**src/rtl/rr_arb_mux.sv**
```systemverilog
// rr_arb_mux: N-channel round-robin/fixed-priority arbiter feeding a single registered valid/ready output stage
module rr_arb_mux #(
  parameter int WIDTH = 32,
  parameter int N = 4,
  parameter int MODE = 0,
  localparam int SEL_W = (N > 1) ? $clog2(N) : 1
) (
  input  logic               clk,
  input  logic               rst_n,
  input  logic [N-1:0]       in_valid,
  input  logic [N*WIDTH-1:0] in_data,
  output logic [N-1:0]       in_ready,
  output logic               out_valid,
  output logic [WIDTH-1:0]   out_data,
  output logic [SEL_W-1:0]   out_sel,
  input  logic               out_ready
);
  logic [SEL_W-1:0] ptr, gsel;
  logic [N-1:0] grant;
  logic [WIDTH-1:0] gdata;
  logic load, xfer;
  int base;
  assign base = (MODE == 1) ? 0 : int'(ptr);
  // first pass covers base..N-1, second pass wraps to the lowest index below base
  always_comb begin
    grant = '0;
    gsel = '0;
    gdata = '0;
    for (int i = 0; i < N; i++)
      if (in_valid[i] && i >= base && grant == '0) begin
        grant[i] = 1'b1;
        gsel = SEL_W'(i);
        gdata = in_data[i*WIDTH +: WIDTH];
      end
    for (int i = 0; i < N; i++)
      if (in_valid[i] && grant == '0) begin
        grant[i] = 1'b1;
        gsel = SEL_W'(i);
        gdata = in_data[i*WIDTH +: WIDTH];
      end
  end
  assign load = ~out_valid | out_ready;
  assign xfer = load & (|in_valid);
  assign in_ready = grant & {N{load}};
  always_ff @(posedge clk or negedge rst_n)
    if (!rst_n) begin
      out_valid <= 1'b0;
      out_data <= '0;
      out_sel <= '0;
      ptr <= '0;
    end else begin
      out_valid <= xfer | (out_valid & ~out_ready);
      if (xfer) begin
        out_data <= gdata;
        out_sel <= gsel;
      end
      if (xfer && MODE == 0) ptr <= (gsel == SEL_W'(N - 1)) ? '0 : gsel + SEL_W'(1);
    end
endmodule

```
**config.mk**
```make
export PLATFORM = ihp-sg13g2
export DESIGN_NAME = rr_arb_mux
export DESIGN_NICKNAME = d
export VERILOG_FILES = /design/src/rtl/rr_arb_mux.sv
export SDC_FILE = /design/constraint.sdc
export NUM_CORES = 1
export LEC_CHECK = 0
export BUFFER_PORTS_ARGS = -buffer_cell sg13g2_buf_2
export CAP_MARGIN = 15
export CORE_ASPECT_RATIO = 0.7
export CORE_MARGIN = 20
export CORE_UTILIZATION = 39
export CTS_CLUSTER_SIZE = 6
export DETAILED_ROUTE_END_ITERATION = 6
export GPL_TIMING_DRIVEN = 0
export HOLD_SLACK_MARGIN = 0.15
export PLACE_DENSITY = 0.88
export SKIP_CTS_REPAIR_TIMING = 1
export SYNTH_ARGS = -nofsm -noshare
export SYNTH_HDL_FRONTEND = slang
export SYNTH_SLANG_ARGS = --single-unit
export TNS_END_PERCENT = 100
```
**constraint.sdc**
```tcl
create_clock -name clk -period 1 [get_ports clk]
set_clock_uncertainty 0.1 [all_clocks]
set_input_delay 0.1 -clock clk [delete_from_list [all_inputs] [get_ports clk]]
set_output_delay 0.1 -clock clk [all_outputs]
set_load 0.005 [all_outputs]
```
# == Yosys cells after proc, flatten, opt, wreduce, memory -nomap -nowiden ==
# Index checks and enable logic that the tools add are counted.
# word_totals
regBits,37
output_inout_bits,39
wordCells,60
# classes
add_sub_neg,1
n_lt_le_gt_ge,4
n_eq_ne,1
mux,24
n_bitwise,8
reduce_logical,18
# ops
cell,count
32-bit two-way mux,8
4-bit zero test,4
2-bit two-way mux,7
1-bit logical AND,11
1-bit two-way mux,9
4-bit bitwise AND,1
1-bit by 2-bit >= comparator with 1-bit output (first input constant),2
2-bit >= comparator (first input constant),2
4-bit OR reduction,1
3-bit zero test,1
1-bit inverter,3
2-bit by 1-bit adder with 2-bit output (second input constant),1
1-bit bitwise AND,2
2-bit == test (second input constant),1
2-bit zero test,1
1-bit OR,2

# == Depth between registers and ports, before layout ==
# Gate-level depths: netlist (run 1).
# depth
ltp_word,26
ltp_mapped,8
ltp_nobuf,5

# == Worst setup path before layout (run 1) ==
# OpenSTA, ideal clock, no wires.
# synth_timing
path_kind,reg2reg
start,register ptr[1]
end,register out_data[0]
setup_ns,0.130
arrival_time_ns,0.830
required_ns,0.770
path_slack_ns,-0.060
stages_incl_launch_ff,7
cell_sequence,dfrbpq_1 > buf_8 > a21o_1 > a21oi_2 > buf_8 > a221oi_1 > a22oi_1
# synth_between
elab_chain_len,24
# synth_lines
item,line_no,rtl
from (decl),18,"logic [SEL_W-1:0] ptr, gsel;"
from (signal assigned),57,if (xfer && MODE == 0) ptr <= (gsel == SEL_W'(N - 1)) ? '0 : gsel + SEL_W'(1);
1-bit by 2-bit >= comparator with 1-bit output,30,if (in_valid[i] && i >= base && grant == '0) begin
1-bit logical AND,30,
1-bit two-way mux,30,
1-bit inverter,30,
1-bit logical AND,30,
1-bit two-way mux,30,
2-bit zero test,30,
1-bit logical AND,30,
[8 not listed],--,
1-bit logical AND,36,if (in_valid[i] && grant == '0) begin
1-bit two-way mux,36,
4-bit zero test,36,
1-bit logical AND,36,
1-bit two-way mux,36,
4-bit zero test,36,
1-bit logical AND,36,
32-bit two-way mux (*),36,
to (signal assigned),54,out_data <= gdata;
to (decl),14,"output logic [WIDTH-1:0] out_data,"
# Every way passes the cells marked *; elsewhere a longest branch is shown, timed or not.
# A chain may end at the register's enable or synchronous reset.

# == Worst setup path in the final report (run 1) ==
# layout_timing
start,register ptr[1]
end,register out_data[2]
# The elaborated chain is that of the path after synthesis.

==> results of run 1 <==
report_power, final:
part / switching (W) / internal [W]
Combinational: 0.000936 / 0.00131
Sequential: 0.000137 / 0.00241
Clock: 0.000388 / 0.000339
routing by layer:
metal   vias up  track usage
Metal1     1625            -
Metal3      283       0.1716
Metal5        -            0
Metal2     1765       0.2182
Metal4       10     0.002532
metrics by stage:
stage / setup slack [ns] / power, W / instances
final: -0.4744 / 0.005521 / 576
after global routing: -0.5579 / 0.005725 / 576
after CTS: -0.7823 / 0.004623 / 445
after detailed placement: -0.6338 / 0.003931 / 433
after global placement: -0.2128 / 0.003820 / 406
after floorplan: -0.04530 / 0.003184 / 234
flip-flops by register name, summed over array words and instances (netlist names):
register / count
out_data: 32
out_sel: 2
ptr: 2
out_valid: 1
synth_stat cells:
| master | count | area share |
|---|---|---|
| buf_16 | 1 | 0.012 |
| o21ai_1 | 9 | 0.021 |
| inv_1 | 35 | 0.049 |
| buf_2 | 16 | 0.037 |
| a21oi_2 | 1 | 0.0037 |
| inv_2 | 1 | 0.0019 |
| a21oi_1 | 6 | 0.014 |
| nor2b_1 | 5 | 0.012 |
| a221oi_1 | 32 | 0.12 |
| buf_8 | 6 | 0.036 |
| nor2_2 | 2 | 0.0056 |
| and2_1 | 2 | 0.0046 |
| nor2_1 | 2 | 0.0037 |
| nor3_1 | 2 | 0.0046 |
| a22oi_1 | 65 | 0.18 |
| a21o_1 | 2 | 0.0065 |
| nand2_2 | 1 | 0.0028 |
| nand2b_1 | 4 | 0.0093 |
| nor4_2 | 1 | 0.0056 |
| or2_1 | 1 | 0.0023 |
| dfrbpq_1 | 37 | 0.46 |
| nand3_1 | 1 | 0.0023 |
| nand2_1 | 2 | 0.0037 |
worst max-delay path by stage:
stage | endpoint | slack, ns
after floorplan | out_data[0] | -0.05
after global placement | out_data[31] | -0.21
after detailed placement | out_data[6] | -0.63
after CTS | in_ready[1] | -0.78
after global routing | out_data[3] | -0.56
final | out_data[2] | -0.47
layout make-up:
type	instances	area (sq um)	share of cell area
Multi-Input combinational cell	138	1595	0.1907
Buffer	23	502.6	0.06009
Inverter	36	197.8	0.02364
Sequential cell	37	1816	0.2171
Timing Repair Buffer	330	4106	0.4909
Clock inverter	3	16.33	0.001952
Clock buffer	9	130.6	0.01562
cells by family (layout without fill, tap and decap cells):
kind of cell / after synthesis / count (layout) / share of synthesized area
AOI/OAI and AO/OA: 115 / 115 / 0.3444
DFF: 37 / 37 / 0.4639
buffers and inverters: 59 / 401 / 0.1356
and+or+nand+nor: 23 / 23 / 0.05618
worst max-delay path, cell delays in order (launching register included):
cell,delay (ns)
dfrbpq_2,0.20
buf_8,0.08
buf_16,0.07
buf_2,0.07
o21ai_1,0.17
nand2_2,0.14
buf_4,0.11
buf_8,0.08
buf_4,0.10
a22oi_1,0.13
a22oi_1,0.09
==> metrics.md, run 1 <==
| Metric | Value |
|---|---|
| Pwr/cell area | `660.1 mW/mm^2` |
| Final net count | `710` |
| Vias per std cell | `6.394` |
| Core ar. | `0.009449 sq mm` |
| Warnings from Yosys | `1` |
| Leakage | `191.2 nW` |
| Initial core utilization | `0.4138` |
| Fraction of the yosys area taken by sequential cells | `0.4639` |
| Skew-Pair Late Insertion Delay | `0.23 ns` |
| Slew margin rel. | `0.9050` |
| Design Area, Final | `0.008364 sq mm` |
| Filler cell count | `244` |
| Fin crit share | `1.474` |
| Max_cap viols | `0` |
| Worst hold path stage count | `3` |
| Routed wl Metal3 | `8233 microns` |
| DRT antenna net count | `0` |
| # diodes | `0` |
| WL final | `19,900 microns` |
| Total global routing overflow | `0` |
| CTS H-tree lvls | `3` |
| Initial DRC count | `337` |
| Reg clk slew, reported paths | `0.04 ns` |
| Worst hold path startpoint | `in_data[40]` |
| Synthesized Nets | `369` |
| Synth Instances | `234` |
| RSZ-0062 raised after global routing | `yes` |
| Full die area | `0.01976 sq mm` |
| Tapcells inserted | `0` |
| Worst EP arrival | `1.48 ns` |
| Placed Area | `0.005677 sq mm` |
| I/O pin cnt | `174` |
| Worst hold path type | `input port to flip-flop` |
| Max-fanout violation count | `0` |
| Initial antenna violation count | `0` |
| Num rows | `21` |
| Vias | `3,683` |
| Post-layout min period | `1.474 ns` |
| Commonest non-fill, non-tap cells in the layout | `185 x buf_2, 101 x dlygate4sd3_1, 65 x a22oi_1` |
| Uppermost layer routed | `Metal5` |
| Setup crit end kind | `flip-flop` |
| Worst-Margin Slew | `0.2382 ns` |
| First-pass GRT wire length | `21,080 microns` |
| Commonest non-fill, non-tap cell in the layout | `buf_2` |
| Synth unique cells | `23` |
| Crit Path Class | `flip-flop to flip-flop` |
| CTS max path bufs | `2` |
| Crit path max fanout | `8` |
| Largest net degree at the start of global routing | `9` |
| CTS root buf | `buf_4` |
| Hpwl dp | `12,300 microns` |
| Final number of setup-violating endpoints | `39` |
| Die width | `159.7 microns` |
| Sink Count | `37` |
| CTS buffer count | `9` |
| RePlAce Congestion | `0.6495` |
| Final Hold Fails | `0` |
| Post-Route Utilization | `0.8852` |
| Post-route setup TNS | `-13.80 ns` |
| PnR worst setup slack | `-0.4744 ns` |
| DRT Pass-1 Iters | `5` |
| Metal4 wire length | `1966 microns` |
| Startpoint types | `flip-flop` |
| Mapped cell area | `0.003910 sq mm` |
| Mapped Avg Cell Area | `16.71 sq um` |
| Die Y | `123.8 microns` |
| Final Slew Violations | `0` |
| Failing checks | `negative setup slack` |
| Hold path endpoint | `out_data[8]` |
| Yosys reg bits | `37` |
| FF-to-FF Start | `ptr[1]` |
| Metal2 Wirelength | `9635 microns` |
| Remaining DRCs | `0` |
| Fmax achieved | `678.3 MHz` |
| R2R Path End | `out_data[2]` |
| Worst EP required | `1.00 ns` |
| R2r setup slk | `-0.47 ns` |
| Hold slack | `0.009518 ns` |
| Status | `finished, violations left` |
| Worst setup path start | `ptr[1]` |
| CTS tree | `built` |
| Drt wl/cell | `34.55 microns` |
| Layout area overhead | `113.9%` |
| Fraction of layout cells with a size suffix above 1 | `0.4271` |
| Total track usage | `0.09683` |
| # port buffers | `172` |
| Via count of the first global-routing pass | `2,807` |
| Peak VDD IR | `0.01028 V` |
| Worst Reg-to-Reg Cells | `10` |
Note: power is estimated with default switching activity, not from simulation.
==> run 2: changes to the inputs <==
clock period = 1.3 ns   (was 1 ns; I/O delays follow)
==> metrics.md, run 2 (same netlist as run 1, synthesis figures left out) <==
| Metric | Value |
|---|---|
| Post-layout min period | `1.455 ns (-0.01899 ns)` |
| CTS buffer count | `9 (unchanged)` |
| Die Y | `123.8 microns (unchanged)` |
| Crit path max fanout | `8 (unchanged)` |
| Peak VDD IR | `0.008536 V (-17%)` |
| Layout area overhead | `105.9%` |
| Metal4 wire length | `1381 microns (-30%)` |
| Worst setup path start | `out_valid` |
| DRT Pass-1 Iters | `4 (-1)` |
| Largest net degree at the start of global routing | `9 (unchanged)` |
| Final number of setup-violating endpoints | `32 (-18%)` |
| RSZ-0062 raised after global routing | `yes` |
| Final net count | `697 (-1.8%)` |
| Drt wl/cell | `34.45 microns (-0.26%)` |
| RePlAce Congestion | `0.6576 (+1.2%)` |
| Most used cell, CP | `buf_2` |
| Worst hold path type | `input port to flip-flop` |
| CTS H-tree lvls | `3 (unchanged)` |
| CTS root buf | `buf_4` |
| Initial antenna violation count | `0 (unchanged)` |
| Reg clk slew, reported paths | `0.04 ns (about the same)` |
| Largest Register | `out_data` |
| Vias | `3,532 (-4.1%)` |
| First-pass GRT wire length | `21,590 microns (+2.4%)` |
| Initial core utilization | `0.4138 (unchanged)` |
| Max stage delay on crit path | `0.20 ns (about the same)` |
| # port buffers | `172 (unchanged)` |
| Post-route setup TNS | `-1.924 ns (+11.88 ns)` |
| Num rows | `21 (unchanged)` |
| Worst-Margin Slew | `0.2406 ns (+0.002436 ns)` |
| CP Cell Sequence | `nor2b_1, or2_1, buf_2, buf_8, buf_2, buf_8, buf_2, a22oi_1` |
| Number of flip-flops in the largest register | `32 (unchanged)` |
| Failing checks | `negative setup slack` |
| Remaining DRCs | `0 (unchanged)` |
| CTS tree | `built` |
| Dpl cells | `433 (unchanged)` |
| Hpwl dp | `12,490 microns (+1.5%)` |
| WL final | `19,400 microns (-2.5%)` |
| Pwr/cell area | `510.9 mW/mm^2 (-23%)` |
| Metal2 Wirelength | `9561 microns (-0.77%)` |
| Slew margin rel. | `0.9040 (-0.0009720)` |
| Fraction of layout cells with a size suffix above 1 | `0.4210 (-0.006124)` |
| Worst EP arrival | `1.44 ns (-0.04 ns)` |
| Skew-Pair Late Insertion Delay | `0.22 ns (about the same)` |
| Worst Reg-to-Reg Cells | `8 (-2)` |
| Final Hold Fails | `0 (unchanged)` |
| Total track usage | `0.09798 (+0.001146)` |
| Largest regs | `out_data (32), out_sel (2), ptr (2)` |
| Final Slew Violations | `0 (unchanged)` |
| Hold slack | `0.03752 ns (+0.02800 ns)` |
| Fmax achieved | `687.1 MHz (+1.3%)` |
| # diodes | `0 (unchanged)` |
| Finished Layout Cells | `563 (-2.3%)` |
| DRT antenna net count | `0 (unchanged)` |
| Critical path endpoint | `out_data[4]` |
| Commonest non-fill, non-tap cell in the layout | `buf_2` |
| Vias per std cell | `6.274 (-1.9%)` |
| Die width | `159.7 microns (unchanged)` |
| Critical-path top delay cell | `dfrbpq_1` |
| Commonest non-fill, non-tap cells in the layout | `188 x buf_2, 101 x dlygate4sd3_1, 65 x a22oi_1` |
| Crit Path Class | `flip-flop to flip-flop` |
| Sink Count | `37 (unchanged)` |
| Core ar. | `0.009449 sq mm (unchanged)` |
| FF-to-FF Start | `out_valid` |
| Full die area | `0.01976 sq mm (unchanged)` |
| Post-Route Utilization | `0.8520 (-0.03322)` |
| PnR worst setup slack | `-0.1554 ns (+0.3190 ns)` |
| Total global routing overflow | `0 (unchanged)` |
| Tapcells inserted | `0 (unchanged)` |
| I/O pin cnt | `174 (unchanged)` |
| R2r setup slk | `-0.16 ns (+0.32 ns)` |
| Via count of the first global-routing pass | `2,901 (+3.3%)` |
| Leakage | `192.5 nW (+0.68%)` |
| Status | `finished, violations left` |
| Worst EP required | `1.29 ns (+0.29 ns)` |
| CTS max path bufs | `2 (unchanged)` |
| Setup crit end kind | `flip-flop` |
| Fin crit share | `1.120 (-0.3548)` |
| Initial DRC count | `244 (-28%)` |
| Max-fanout violation count | `0 (unchanged)` |
| R2R Path End | `out_data[4]` |
| Routed wl Metal3 | `8409 microns (+2.1%)` |
| Total power | `0.004113 W (-26%)` |
| Startpoint types | `flip-flop` |
| Max_cap viols | `0 (unchanged)` |
run 2: where the power goes:
group	switching, W	internal [W]
Sequential	0.000100	0.00185
Clock	0.000265	0.000261
Combinational	0.000686	0.000947
Total	0.00105	0.00306
run 2: worst min-delay path by stage:
| stage | to | depth (start not counted) | from | slack [ns] |
|---|---|---|---|---|
| 6_report | out_data[8] | 3 | in_data[40] | 0.04 |
| 5_1_grt | out_data[8] | 3 | in_data[40] | 0.03 |
| 4_1_cts | out_data[10] | 3 | in_data[10] | -0.001 |
| 3_5_place_dp | out_sel[1] | 2 | out_sel[1] | 0.18 |
| 3_3_place_gp | out_sel[1] | 2 | out_sel[1] | 0.18 |
| 2_1_floorplan | out_data[0] | 0 | rst_n | 0.13 |
run 2: layout make-up:
cell class | count | area (sq um)
Fill cell | 308 | 1399
Timing Repair Buffer | 320 | 3943
Clock buffer | 9 | 130.6
Buffer | 20 | 366.5
Multi-Input combinational cell | 138 | 1579
Sequential cell | 37 | 1816
Clock inverter | 3 | 16.33
Inverter | 36 | 199.6
run 2: per-layer routing:
metal / vias to the layer above / GRT usage / share of wire
Metal1: 1598 / - / -
Metal2: 1711 / 0.2175 / 0.49
Metal3: 219 / 0.1777 / 0.43
Metal4: 4 / 0.0004604 / 0.071
Metal5: - / 0 / 0.0023
run 2: critical path, delay by kind of cell, from the launching register on:
kind,cells,cell delay (ns)
and+or+nand+nor,2,0.33
AOI/OAI and AO/OA,1,0.10
DFF,1,0.20
buffers and inverters,5,0.60
run 2: per-stage QoR:
| stage | instance area (sq um) | setup WS [ns] |
|---|---|---|
| 2_1_floorplan | 3910 | 0.2403 |
| 3_3_place_gp | 5470 | 0.1073 |
| 3_5_place_dp | 5666 | -0.3533 |
| 4_1_cts | 5813 | -0.4898 |
| 5_1_grt | 8050 | -0.2243 |
| 6_report | 8050 | -0.1554 |
==> run 3: changes to the inputs <==
--- a/config.mk
+++ b/config.mk
@@ -9,5 +9,5 @@
 export CAP_MARGIN = 15
 export CORE_ASPECT_RATIO = 0.7
-export CORE_MARGIN = 20
+export CORE_MARGIN = 25
 export CORE_UTILIZATION = 39
 export CTS_CLUSTER_SIZE = 6
==> constraint.sdc (replaced) <==
create_clock -name clk -period 1.3 [get_ports clk]
set_clock_uncertainty 0.1 [all_clocks]
set_input_delay 0.065 -clock clk [delete_from_list [all_inputs] [get_ports clk]]
set_output_delay 0.065 -clock clk [all_outputs]
set_load 0.005 [all_outputs]
==> metrics.md, run 3 (same netlist as run 1, synthesis figures left out) <==
| Metric | Value |
|---|---|
| Register area | `0.001814 sq mm (about the same)` |
| PnR worst setup slack | `-0.07923 ns (+0.07615 ns)` |
| Max_cap viols | `0 (unchanged)` |
| First-pass GRT wire length | `21,370 microns (-1.0%)` |
| Commonest non-fill, non-tap cells in the layout | `188 x buf_2, 101 x dlygate4sd3_1, 65 x a22oi_1` |
| Status | `finished, violations left` |
| Worst hold path type | `input port to flip-flop` |
| Vias per std cell | `6.157 (-1.9%)` |
| RSZ-0062 raised after global routing | `yes` |
| Busiest grt layer | `Metal2` |
| Routed wl Metal3 | `8437 microns (+0.33%)` |
| Metal2 Wirelength | `9546 microns (-0.16%)` |
| Vias | `3,491 (-1.2%)` |
| R2r setup slk | `-0.06 ns (+0.10 ns)` |
| Commonest non-fill, non-tap cell in the layout | `buf_2` |
| Worst Reg-to-Reg Cells | `11 (+3)` |
| FF-to-FF Start | `ptr[1]` |
| Reg clk slew, reported paths | `0.05 ns (about the same)` |
| Drt wl/cell | `34.70 microns (+0.70%)` |
| Leakage | `194.2 nW (+0.88%)` |
| GR Util Metal3 | `0.1552 (-0.02249)` |
| Largest regs | `out_data (32), out_sel (2), ptr (2)` |
| RePlAce Congestion | `0.6143 (-6.6%)` |
| Largest Register | `out_data` |
| Die Y | `133.8 microns (+8.1%)` |
| I/O pin cnt | `174 (unchanged)` |
| Number of flip-flops in the largest register | `32 (unchanged)` |
| Die width | `169.7 microns (+6.3%)` |
| Total track usage | `0.08643 (-0.01154)` |
| Full die area | `0.02270 sq mm (+15%)` |
| Remaining DRCs | `0 (unchanged)` |
| Final net count | `701 (+0.57%)` |
| Via count of the first global-routing pass | `2,831 (-2.4%)` |
| Sink Count | `37 (unchanged)` |
| Post-layout min period | `1.379 ns (-0.07615 ns)` |
| Tapcells inserted | `0 (unchanged)` |
| Initial antenna violation count | `0 (unchanged)` |
| Hpwl dp | `13,050 microns (+4.6%)` |
| Layout area overhead | `107.1%` |
| Post-Route Utilization | `0.8568 (+0.004800)` |
| Pre-CTS setup slack | `-0.3044 ns (+0.04891 ns)` |
| Worst hold path startpoint | `in_data[42]` |
| Hold path endpoint | `out_data[10]` |
| Skew-Pair Late Insertion Delay | `0.23 ns (about the same)` |
| Fin crit share | `1.061 (-0.05858)` |
| Metal4 usage in global routing | `0 (-0.0004604)` |
| DRT antenna net count | `0 (unchanged)` |
| Area of the multi-input gates | `0.001571 sq mm (-0.46%)` |
| Final number of setup-violating endpoints | `26 (-19%)` |
| Startpoint types | `flip-flop` |
| Max-fanout violation count | `0 (unchanged)` |
| Peak VDD IR | `0.007872 V (-7.8%)` |
| Slew margin rel. | `0.9001 (-0.003943)` |
| Largest net degree at the start of global routing | `9 (unchanged)` |
| Pwr/cell area | `511.6 mW/mm^2 (+0.13%)` |
| Crit Path Class | `flip-flop to output port` |
| Worst hold path stage count | `3 (unchanged)` |
| Metal4 wire length | `1688 microns (+22%)` |
| Worst EP required | `1.13 ns (-0.16 ns)` |
| Worst-Margin Slew | `0.2505 ns (+0.009886 ns)` |
| CTS root buf | `buf_4` |
| Setup crit end kind | `output port` |
| R2R Path End | `out_data[3]` |
| # port buffers | `172 (unchanged)` |
| Initial DRC count | `330 (+35%)` |
| DRT Pass-1 Iters | `4 (unchanged)` |
| Hold slack | `-0.02877 ns (-0.06629 ns)` |
| Crit path max fanout | `8 (unchanged)` |
| Filler cell count | `294 (-4.5%)` |
| Metal2 Use GR | `0.1944 (-0.02310)` |
| Fmax achieved | `725.0 MHz (+5.5%)` |
| Design Area, Final | `0.008096 sq mm (+0.56%)` |
| Worst EP arrival | `1.21 ns (-0.23 ns)` |
| CTS buffer count | `9 (unchanged)` |
| WL final | `19,670 microns (+1.4%)` |
| Num rows | `21 (unchanged)` |
| CTS H-tree lvls | `3 (unchanged)` |
| CTS max path bufs | `2 (unchanged)` |
| Core ar. | `0.009449 sq mm (unchanged)` |
| Final Hold Fails | `22 (+22)` |
| CTS tree | `built` |
| Fraction of layout cells with a size suffix above 1 | `0.4127 (-0.008261)` |
| # diodes | `0 (unchanged)` |
| Placed Area | `0.005659 sq mm (-0.13%)` |
| Total global routing overflow | `0 (unchanged)` |
| Final Slew Violations | `0 (unchanged)` |
| Failing checks | `negative hold slack, negative setup slack` |
| Initial core utilization | `0.4138 (unchanged)` |
[run 3: cell count changes in the layout (fill, tap and decap cells not counted), moves of 2 or more]
cell,before,now
a21oi_1,4,6
a21oi_2,3,1
buf_1,22,26
buf_4,16,13
buf_8,14,17
[run 3: routing by layer]
layer | vias up | part of all wire
Metal5 | - | 0
Metal2 | 1637 | 0.49
Metal1 | 1606 | -
Metal4 | 0 | 0.086
Metal3 | 248 | 0.43
[run 3: per-stage QoR]
stage,power (W),cells,setup TNS [ns]
5_1_grt,0.004314,567,-3.117
6_report,0.004142,567,-0.7008
4_1_cts,0.003567,444,-8.690
3_5_place_dp,0.003035,432,-7.715
2_1_floorplan,0.002444,234,0
3_3_place_gp,0.002942,406,0
[run 3: cell type report]
| type | instances | area share |
|---|---|---|
| Buffer | 21 | 0.04662 |
| Inverter | 36 | 0.02443 |
| Clock inverter | 3 | 0.002017 |
| Multi-Input combinational cell | 138 | 0.1941 |
| Timing Repair Buffer | 323 | 0.4926 |
| Clock buffer | 9 | 0.01614 |
| Sequential cell | 37 | 0.2241 |
[run 3: power breakdown]
group	total, W	internal [W]	switching (W)
Sequential	0.00195	0.00185	0.0000982
Clock	0.000537	0.000261	0.000277
Combinational	0.00166	0.000976	0.000678
Total	0.00414	0.00309	0.00105
[run 3: how the worst max path moves through the flow]
stage               startpoint      endpoint  slack, ns
floorplan               ptr[1]   out_data[0]       0.24
global route            ptr[1]   in_ready[1]      -0.16
global placement        ptr[1]   out_data[5]       0.10
CTS                     ptr[1]   in_ready[1]      -0.44
detailed placement      ptr[1]  out_data[31]      -0.30
finish                  ptr[1]   in_ready[1]      -0.08
[run 3: worst max-delay path: stages, from the launching register on]
cell and delay (ns):
dfrbpq_2 0.20, buf_8 0.08, buf_16 0.07, a21o_1 0.11, a21oi_2 0.17, buf_8 0.13
buf_16 0.07, and2_1 0.08, buf_2 0.07
